**src/rtl/cpu_clock_controller.sv**
```systemverilog
// CPU clock-enable sequencer: free run at a programmable divided rate, halt,
// debounced single-step and CPU-requested wait released by a user resume.
//
// state | meaning
// ------+-------------------------------------------------------------
// HALT  | no ticks; run_sw starts RUN, a debounced step press enters STEP
// RUN   | counter advances, one cpu_tick every D cycles
// STEP  | exactly one cpu_tick this cycle, then back to HALT
// WAIT  | CPU asked to stop; a user resume leaves once halt_req is low
module cpu_clock_controller #(
    parameter int DIV_WIDTH       = 28,
    parameter int DEFAULT_DIV     = 3,
    parameter int DEBOUNCE_CYCLES = 4
) (
    input  logic                 clock_in,
    input  logic                 reset,
    input  logic                 run_sw,
    input  logic                 step_btn,
    input  logic                 halt_req,
    input  logic                 resume,
    input  logic                 div_load,
    input  logic [DIV_WIDTH-1:0] div_value,
    output logic                 cpu_tick,
    output logic                 clock_out,
    output logic [1:0]           state,
    output logic [31:0]          tick_count
);

    localparam int DB_W = (DEBOUNCE_CYCLES > 1) ? $clog2(DEBOUNCE_CYCLES) : 1;
    localparam logic [DB_W-1:0] DB_LAST = DB_W'(DEBOUNCE_CYCLES - 1);

    typedef enum logic [1:0] {
        HALT = 2'b00,
        RUN  = 2'b01,
        STEP = 2'b10,
        WAIT = 2'b11
    } state_t;

    state_t               st_q;
    logic [DIV_WIDTH-1:0] divisor;
    logic [DIV_WIDTH-1:0] counter;
    logic [DIV_WIDTH-1:0] div_eff;
    logic                 sync_1;
    logic                 sync_2;
    logic [DB_W-1:0]      db_cnt;
    logic                 db_level;
    logic                 db_level_d;
    logic                 wrap;
    logic                 step_event;
    logic                 tick_next;

    assign state = st_q;

    // Divisors 0 and 1 both mean "tick every cycle".
    always_comb begin
        div_eff    = (divisor > DIV_WIDTH'(1)) ? divisor : DIV_WIDTH'(1);
        wrap       = (counter == div_eff - DIV_WIDTH'(1));
        step_event = db_level & ~db_level_d;
        tick_next  = 1'b0;
        if (st_q == RUN && !halt_req && run_sw && !div_load && wrap)
            tick_next = 1'b1;
        if (st_q == HALT && !(run_sw && !halt_req) && step_event)
            tick_next = 1'b1;
    end

    always_ff @(posedge clock_in) begin
        if (reset) begin
            st_q       <= HALT;
            cpu_tick   <= 1'b0;
            clock_out  <= 1'b0;
            tick_count <= '0;
            counter    <= '0;
            divisor    <= DIV_WIDTH'(DEFAULT_DIV);
            sync_1     <= 1'b0;
            sync_2     <= 1'b0;
            db_cnt     <= '0;
            db_level   <= 1'b0;
            db_level_d <= 1'b0;
        end else begin
            sync_1     <= step_btn;
            sync_2     <= sync_1;
            db_level_d <= db_level;

            if (!sync_2) begin
                db_cnt   <= '0;
                db_level <= 1'b0;
            end else if (!db_level) begin
                if (db_cnt == DB_LAST) db_level <= 1'b1;
                else                   db_cnt   <= db_cnt + DB_W'(1);
            end

            cpu_tick <= tick_next;
            if (tick_next) begin
                clock_out  <= ~clock_out;
                tick_count <= tick_count + 32'd1;
            end

            case (st_q)
                HALT: begin
                    counter <= '0;
                    if (run_sw && !halt_req) st_q <= RUN;
                    else if (step_event)     st_q <= STEP;
                end
                RUN: begin
                    if (halt_req) begin
                        st_q    <= WAIT;
                        counter <= '0;
                    end else if (!run_sw) begin
                        st_q    <= HALT;
                        counter <= '0;
                    end else if (wrap) begin
                        counter <= '0;
                    end else begin
                        counter <= counter + DIV_WIDTH'(1);
                    end
                end
                STEP: begin
                    st_q    <= HALT;
                    counter <= '0;
                end
                WAIT: begin
                    counter <= '0;
                    if (resume && !halt_req) st_q <= run_sw ? RUN : HALT;
                end
            endcase

            // A divisor load restarts the period; tick_next already excludes it.
            if (div_load) begin
                divisor <= div_value;
                counter <= '0;
            end
        end
    end

endmodule

```
**config.mk**
```make
export PLATFORM = ihp-sg13g2
export DESIGN_NAME = cpu_clock_controller
export DESIGN_NICKNAME = d
export VERILOG_FILES = /design/src/rtl/cpu_clock_controller.sv
export SDC_FILE = /design/constraint.sdc
export NUM_CORES = 1
export LEC_CHECK = 0
export BUFFER_PORTS_ARGS = -buffer_cell sg13g2_buf_2
export CORE_MARGIN = 20
export CORE_UTILIZATION = 35
export DETAILED_ROUTE_END_ITERATION = 16
export PLACE_DENSITY_LB_ADDON = 0.12
export SLEW_MARGIN = 40
export SYNTH_ARGS = -nofsm -noshare
export SYNTH_HDL_FRONTEND = slang
export SYNTH_SLANG_ARGS = --single-unit
export TNS_END_PERCENT = 100
```
**constraint.sdc**
```tcl
create_clock -name clock_in -period 2.77 [get_ports clock_in]
set_clock_uncertainty 0.2 [all_clocks]
set_input_delay 0.277 -clock clock_in [delete_from_list [all_inputs] [get_ports clock_in]]
set_output_delay 0.277 -clock clock_in [all_outputs]
set_load 0.01 [all_outputs]
```
==> flow_summary.json, run 1 <==
{
  "period_minus_slack_ns": 2.57,
  "critical_path_class": "flop to flop",
  "cpMaxStageDelayCell": "nor4_2",
  "grt_first_pass_wirelength_mm": 34.5,
  "synth_top_area_share_pct": 44.7,
  "endpoint_kind": "flop",
  "num_tap_cells": 0,
  "ir_drop_v": 0.0101,
  "avgSynthCellArea_sq_um": 16.0,
  "fin_nets": 949,
  "hold_violations": 0,
  "cp_num_buf_inv": 3,
  "hold_end": "divisor[0]",
  "drv_cap": 0,
  "worstPathArrival_ns": 2.56,
  "clock_sinks": 98,
  "startpoint_type": "flop",
  "synthTopCellsByArea": "dfrbpq_1, nand2_1, xnor2_1",
  "power_leakage_nw": 1070,
  "power_density_nw_per_um2": 260,
  "drt_iter0_drc": 169,
  "required_ns": 2.75,
  "crit_path_cell_trace": "nor4_2 > nand4_1 > buf_2 > o21ai_1 > o21ai_1 > a221oi_1 > nand4_1 > nor4_2 > o21ai_1 > buf_4 > buf_4 > nor3_2 > mux2_1",
  "cts_tree": "done",
  "clk_latency_ns": 0.30,
  "finalCritPeriodShare_pct": 92.9,
  "synth-main-ff-cell": "dfrbpq_1",
  "cts_root_buf": "buf_8",
  "regToRegSetupSlack_ns": 0.20,
  "drv_slew": 0,
  "hp-class": "input port to flop",
  "hold_start": "div_value[0]",
  "holdPathStages": 4,
  "syn2layout_area_growth_pct": 25.5,
  "fin_cells": 926,
  "synth_area_sq_um": 10700,
  "die_x_microns": 215,
  "clk_pin_slew_ns": 0.03,
  "status": "finished with violations",
  "place_congestion": 0.518,
  "vias": 5150,
  "cpMostUsedCell": "o21ai_1",
  "crit_path_max_fanout": 7,
  "crit_family": "simple AND/OR/NAND/NOR gates",
  "fmax_ghz": 0.388,
  "netlist_top_cells_count": "dfrbpq_1, nand2_1, nor2_1, a21oi_1",
  "ys_seq_area_share_pct": 44.7,
  "io_pins": 71,
  "drive_gt1_share_pct": 14.7,
  "wl_per_cell_microns": 23.2,
  "grt_usage_pct": 6.47,
  "max_stage_delay_ns": 0.26,
  "ctsLongestPathBuffers": 2,
  "dp_hpwl_mm": 16.7,
  "initial_core_util_pct": 36.1,
  "die_h_microns": 215,
  "ys_warn_count": 1,
  "antennaDiodeCount": 0,
  "port_buffers": 70,
  "finalSetupViolCount": 0,
  "grt_remaining_overflow": 0,
  "dieArea_sq_um": 46300,
  "drv_fanout": 1,
  "fp.coreArea_sq_um": 29700,
  "ys_types": 38,
  "yosysTopAreaCell": "dfrbpq_1",
  "first_pass_iters": 4,
  "timing.rr.end": "tick_count[28]",
  "worstRegToRegCells": 13,
  "drc_errors": 0,
  "violations": "fanout limit",
  "relSlewSlack_pct": 85.4,
  "grt_max_degree": 17,
  "row_count": 45,
  "place_inst": 854,
  "tightest_slew_ns": 0.365,
  "grt_pass1_vias": 5463,
  "cts_buffers": 17,
  "routed_wl_mm": 21.5,
  "htree_levels": 4,
  "synth-seq-cells": 98,
  "worstReg2RegStart": "divisor[19]",
  "antenna_found_initial": 0,
  "syn_inst": 671,
  "synth.most_common_cell": "dfrbpq_1",
  "avgViaCountPerCell": 5.56,
  "hold_ws_ns": 0.0518,
  "drtAntennaViolNets": 0
}
layout make-up:
class | count | area, sq um
Inverter | 25 | 136
Fill cell | 1836 | 16300
Timing Repair Buffer | 170 | 1680
Tie cell | 98 | 711
Multi-Input combinational cell | 504 | 5320
Clock buffer | 17 | 749
Sequential cell | 98 | 4800
Clock inverter | 14 | 76.2
per-layer routing:
| metal | GRT usage (%) | vias to the layer above | routed length [microns] |
|---|---|---|---|
| Metal3 | 10.4 | 61 | 9390 |
| Metal2 | 16.0 | 2311 | 11700 |
| Metal1 | - | 2776 | - |
| Metal5 | 0 | - | 14 |
| Metal4 | 0 | 2 | 397 |
worst max-delay path by stage:
| stage | from | end | slack [ns] | cells after the start |
|---|---|---|---|---|
| floorplan | divisor[1] | tick_count[22] | 0.35 | 14 |
| detailed placement | divisor[4] | tick_count[2] | 0.05 | 13 |
| global placement | divisor[4] | tick_count[28] | 0.09 | 13 |
| CTS | divisor[4] | tick_count[2] | 0.03 | 13 |
| global route | divisor[1] | tick_count[28] | -0.009 | 13 |
| finish | divisor[19] | tick_count[28] | 0.20 | 13 |
worst register-to-register path, stage delays in order (launching register included):
cell      delay, ns
dfrbpq_1       0.24
nor4_2         0.26
nand4_1        0.15
buf_2          0.14
o21ai_1        0.17
o21ai_1        0.10
a221oi_1       0.16
nand4_1        0.17
nor4_2         0.23
o21ai_1        0.11
buf_4          0.11
buf_4          0.11
nor3_2         0.12
mux2_1         0.18
through the flow:
stage	power, mW	TNS, ns	instance area, sq um	util [%]	setup WS, ns
finish	3.50	0	13500	45.3	0.196
global placement	2.15	0	12000	40.5	0.0855
global route	3.62	-0.00924	13500	45.3	-0.00924
CTS	3.53	0	13300	44.8	0.0283
floorplan	2.09	0	11400	-	0.347
detailed placement	2.15	0	12000	40.5	0.0512
cells in the final DEF (no fill, tap or decap), drive strengths merged, types with 10 or more instances in the layout:
cell	instances
mux2	13
inv	39
o21ai	34
nor3	31
nand3	21
nor2b	25
a21oi	51
nand2	77
or3	16
and4	12
xnor2	34
or4	10
nor4	16
buf	158
xor2	26
nand4	16
dfrbpq	98
tiehi	98
dlygate4sd3	29
nor2	68
and2	16
logic make-up after synthesis:
| group | count (synthesis) | synth area share, % |
|---|---|---|
| DFF | 98 | 44.7 |
| xor gates and xnor gates | 60 | 8.12 |
| AOI/OAI and AO/OA | 100 | 9.33 |
| other | 1 | 0.0676 |
| and+or+nand+nor | 331 | 29.5 |
| muxes | 13 | 2.22 |
| buffers and inverters | 68 | 6.02 |
registers in the layout, summed over array words and instances (netlist names):
register and count:
cpu_tick 1, tick_count 32, db_level 1, db_cnt 2
db_level_d 1, clock_out 1, divisor 28, sync_2 1
state 2, sync_1 1, counter 28
repair_timing:
action / 4_1_cts / 5_1_grt
endpoints found under the setup margin: 0 / 40
hold buffers: 29 / 0
gates resized for setup: 0 / 8
endpoints found under the hold margin: 29 / 0
setup buffers: 0 / 12
power by group:
| part | total [mW] | switching, mW | internal, mW |
|---|---|---|---|
| Combinational | 0.210 | 0.116 | 0.0940 |
| Sequential | 1.96 | 0.0159 | 1.94 |
| Clock | 1.33 | 0.454 | 0.880 |
Power figures use the tool's default switching activity.
==> inputs of run 2 (changes only) <==
--- a/config.mk
+++ b/config.mk
@@ -5,10 +5,10 @@
 export SDC_FILE = /design/constraint.sdc
 export NUM_CORES = 1
 export LEC_CHECK = 0
-export BUFFER_PORTS_ARGS = -buffer_cell sg13g2_buf_2
 export CORE_MARGIN = 20
 export CORE_UTILIZATION = 35
 export DETAILED_ROUTE_END_ITERATION = 16
+export DONT_BUFFER_PORTS = 1
 export PLACE_DENSITY_LB_ADDON = 0.12
 export SLEW_MARGIN = 40
 export SYNTH_ARGS = -nofsm -noshare
==> flow_summary.json, run 2 (synthesis results as in run 1) <==
{
  "status": "finished with violations",
  "violations": "hold timing, fanout limit",
  "vias": 5126,
  "row_count": 45,
  "wl_per_cell_microns": 25.4,
  "period_minus_slack_ns": 2.68,
  "cp_num_buf_inv": 4,
  "clock_sinks": 98,
  "initial_core_util_pct": 36.1,
  "drtAntennaViolNets": 0,
  "grt_usage_pct": 6.57,
  "routed_wl_mm": 22.6,
  "grt_remaining_overflow": 0,
  "cpMaxStageDelayCell": "nor4_2",
  "regArea_sq_um": 4800,
  "grt_max_degree": 46,
  "fin_util_pct": 44.8,
  "drv_cap": 0,
  "crit_family": "simple AND/OR/NAND/NOR gates",
  "antennaDiodeCount": 0,
  "relSlewSlack_pct": 87.5,
  "hold_ws_ns": -0.00247,
  "first_pass_iters": 4,
  "critical_path_class": "flop to flop",
  "power_leakage_nw": 1080,
  "port_buffers": 0,
  "num_tap_cells": 0,
  "syn2layout_area_growth_pct": 24.0,
  "drt_iter0_drc": 262,
  "dp_hpwl_mm": 16.2,
  "fill_cells": 1842,
  "ir_drop_v": 0.00379,
  "cpMostUsedCell": "buf_1",
  "layout_common_cells": "dfrbpq_1, tiehi, nand2_1",
  "largest_reg_flops": 32,
  "drive_gt1_share_pct": 7.42,
  "drv_slew": 0,
  "cts_tree": "done",
  "place_inst": 777,
  "startpoint_type": "flop",
  "crit_path_max_fanout": 8,
  "grt_pass1_vias": 5102,
  "power_density_nw_per_um2": 263,
  "hold_violations": 1,
  "antenna_found_initial": 0,
  "fmax_ghz": 0.374,
  "avgViaCountPerCell": 5.77,
  "place_congestion": 0.522,
  "required_ns": 2.74,
  "largestRegisters": "tick_count x32, counter x28, divisor x28",
  "worstPathArrival_ns": 2.65,
  "tightest_slew_ns": 0.313,
  "finalSetupViolCount": 0,
  "clk_pin_slew_ns": 0.03,
  "drv_fanout": 1,
  "p_total_mw": 3.50,
  "dieArea_sq_um": 46300,
  "die_x_microns": 215,
  "finalCritPeriodShare_pct": 96.6,
  "htree_levels": 4,
  "cts_buffers": 17,
  "hp-class": "input port to flop",
  "endpoint_kind": "flop",
  "crit_path_cell_trace": "nor4_2 > buf_1 > nand4_1 > buf_1 > o21ai_1 > o21ai_1 > a221oi_1 > nand4_1 > nor4_2 > buf_1 > nor2_2 > buf_1 > or3_1 > a21oi_1",
  "fin_cells": 889,
  "drc_errors": 0,
  "fin_nets": 912,
  "max_stage_delay_ns": 0.24,
  "fp.coreArea_sq_um": 29700,
  "die_h_microns": 215,
  "multi_input_area_sq_um": 5330,
  "ctsLongestPathBuffers": 2,
  "cts_root_buf": "buf_8",
  "grt_first_pass_wirelength_mm": 34.4,
  "io_pins": 71,
  "regMostFlops": "tick_count",
  "clk_latency_ns": 0.30
}
==> run 2: report_power, final <==
group,switching [mW],total (mW),internal (mW)
Clock,0.447,1.33,0.880
Combinational,0.113,0.217,0.104
Sequential,0.0154,1.96,1.94
==> run 2: stage by stage <==
step	worst slack, ns	setup TNS, ns	area [sq um]
floorplan	0.347	0	11400
global placement	0.0355	0	11300
detailed placement	-0.0103	-0.0390	11300
CTS	0.000148	0	13000
global route	-0.0284	-0.238	13300
finish	0.0929	0	13300
==> run 2: layout make-up <==
type | count | area share [%]
repair buffers | 133 | 11.3
inverters | 25 | 1.02
multi-input cells | 504 | 40.0
flip-flops and latches | 98 | 36.1
clock inverters | 14 | 0.573
clock buffers | 17 | 5.63
tie cells | 98 | 5.35
==> run 2: worst paths after layout <==
path / startpoint / to / slack (ns) / depth (start not counted)
setup reg to reg: divisor[21] / tick_count[4] / 0.09 / 14
hold reg to reg: sync_1 / sync_2 / 0.06 / 1
setup / recovery: divisor[21] / tick_count[4] / 0.09 / 14
hold / removal: div_load / divisor[1] / -0.002 / 2
==> run 2: layer usage <==
layer / vias to the layer above / wire, microns / share of wire [%] / global-route usage [%]
Metal5: - / 17 / 0.075 / 0
Metal4: 7 / 574 / 2.5 / 0.0386
Metal3: 98 / 9560 / 42 / 10.3
Metal2: 2316 / 12400 / 55 / 16.7
Metal1: 2705 / - / - / -
==> run 2: timing repair <==
item / CTS / global route
hold buffers: 54 / 0
setup endpoints to repair: 13 / 27
pin swaps: 1 / 12
gates cloned: 0 / 0
resized for setup: 1 / 10
endpoints found under the hold margin: 59 / 0
setup buffers: 0 / 15
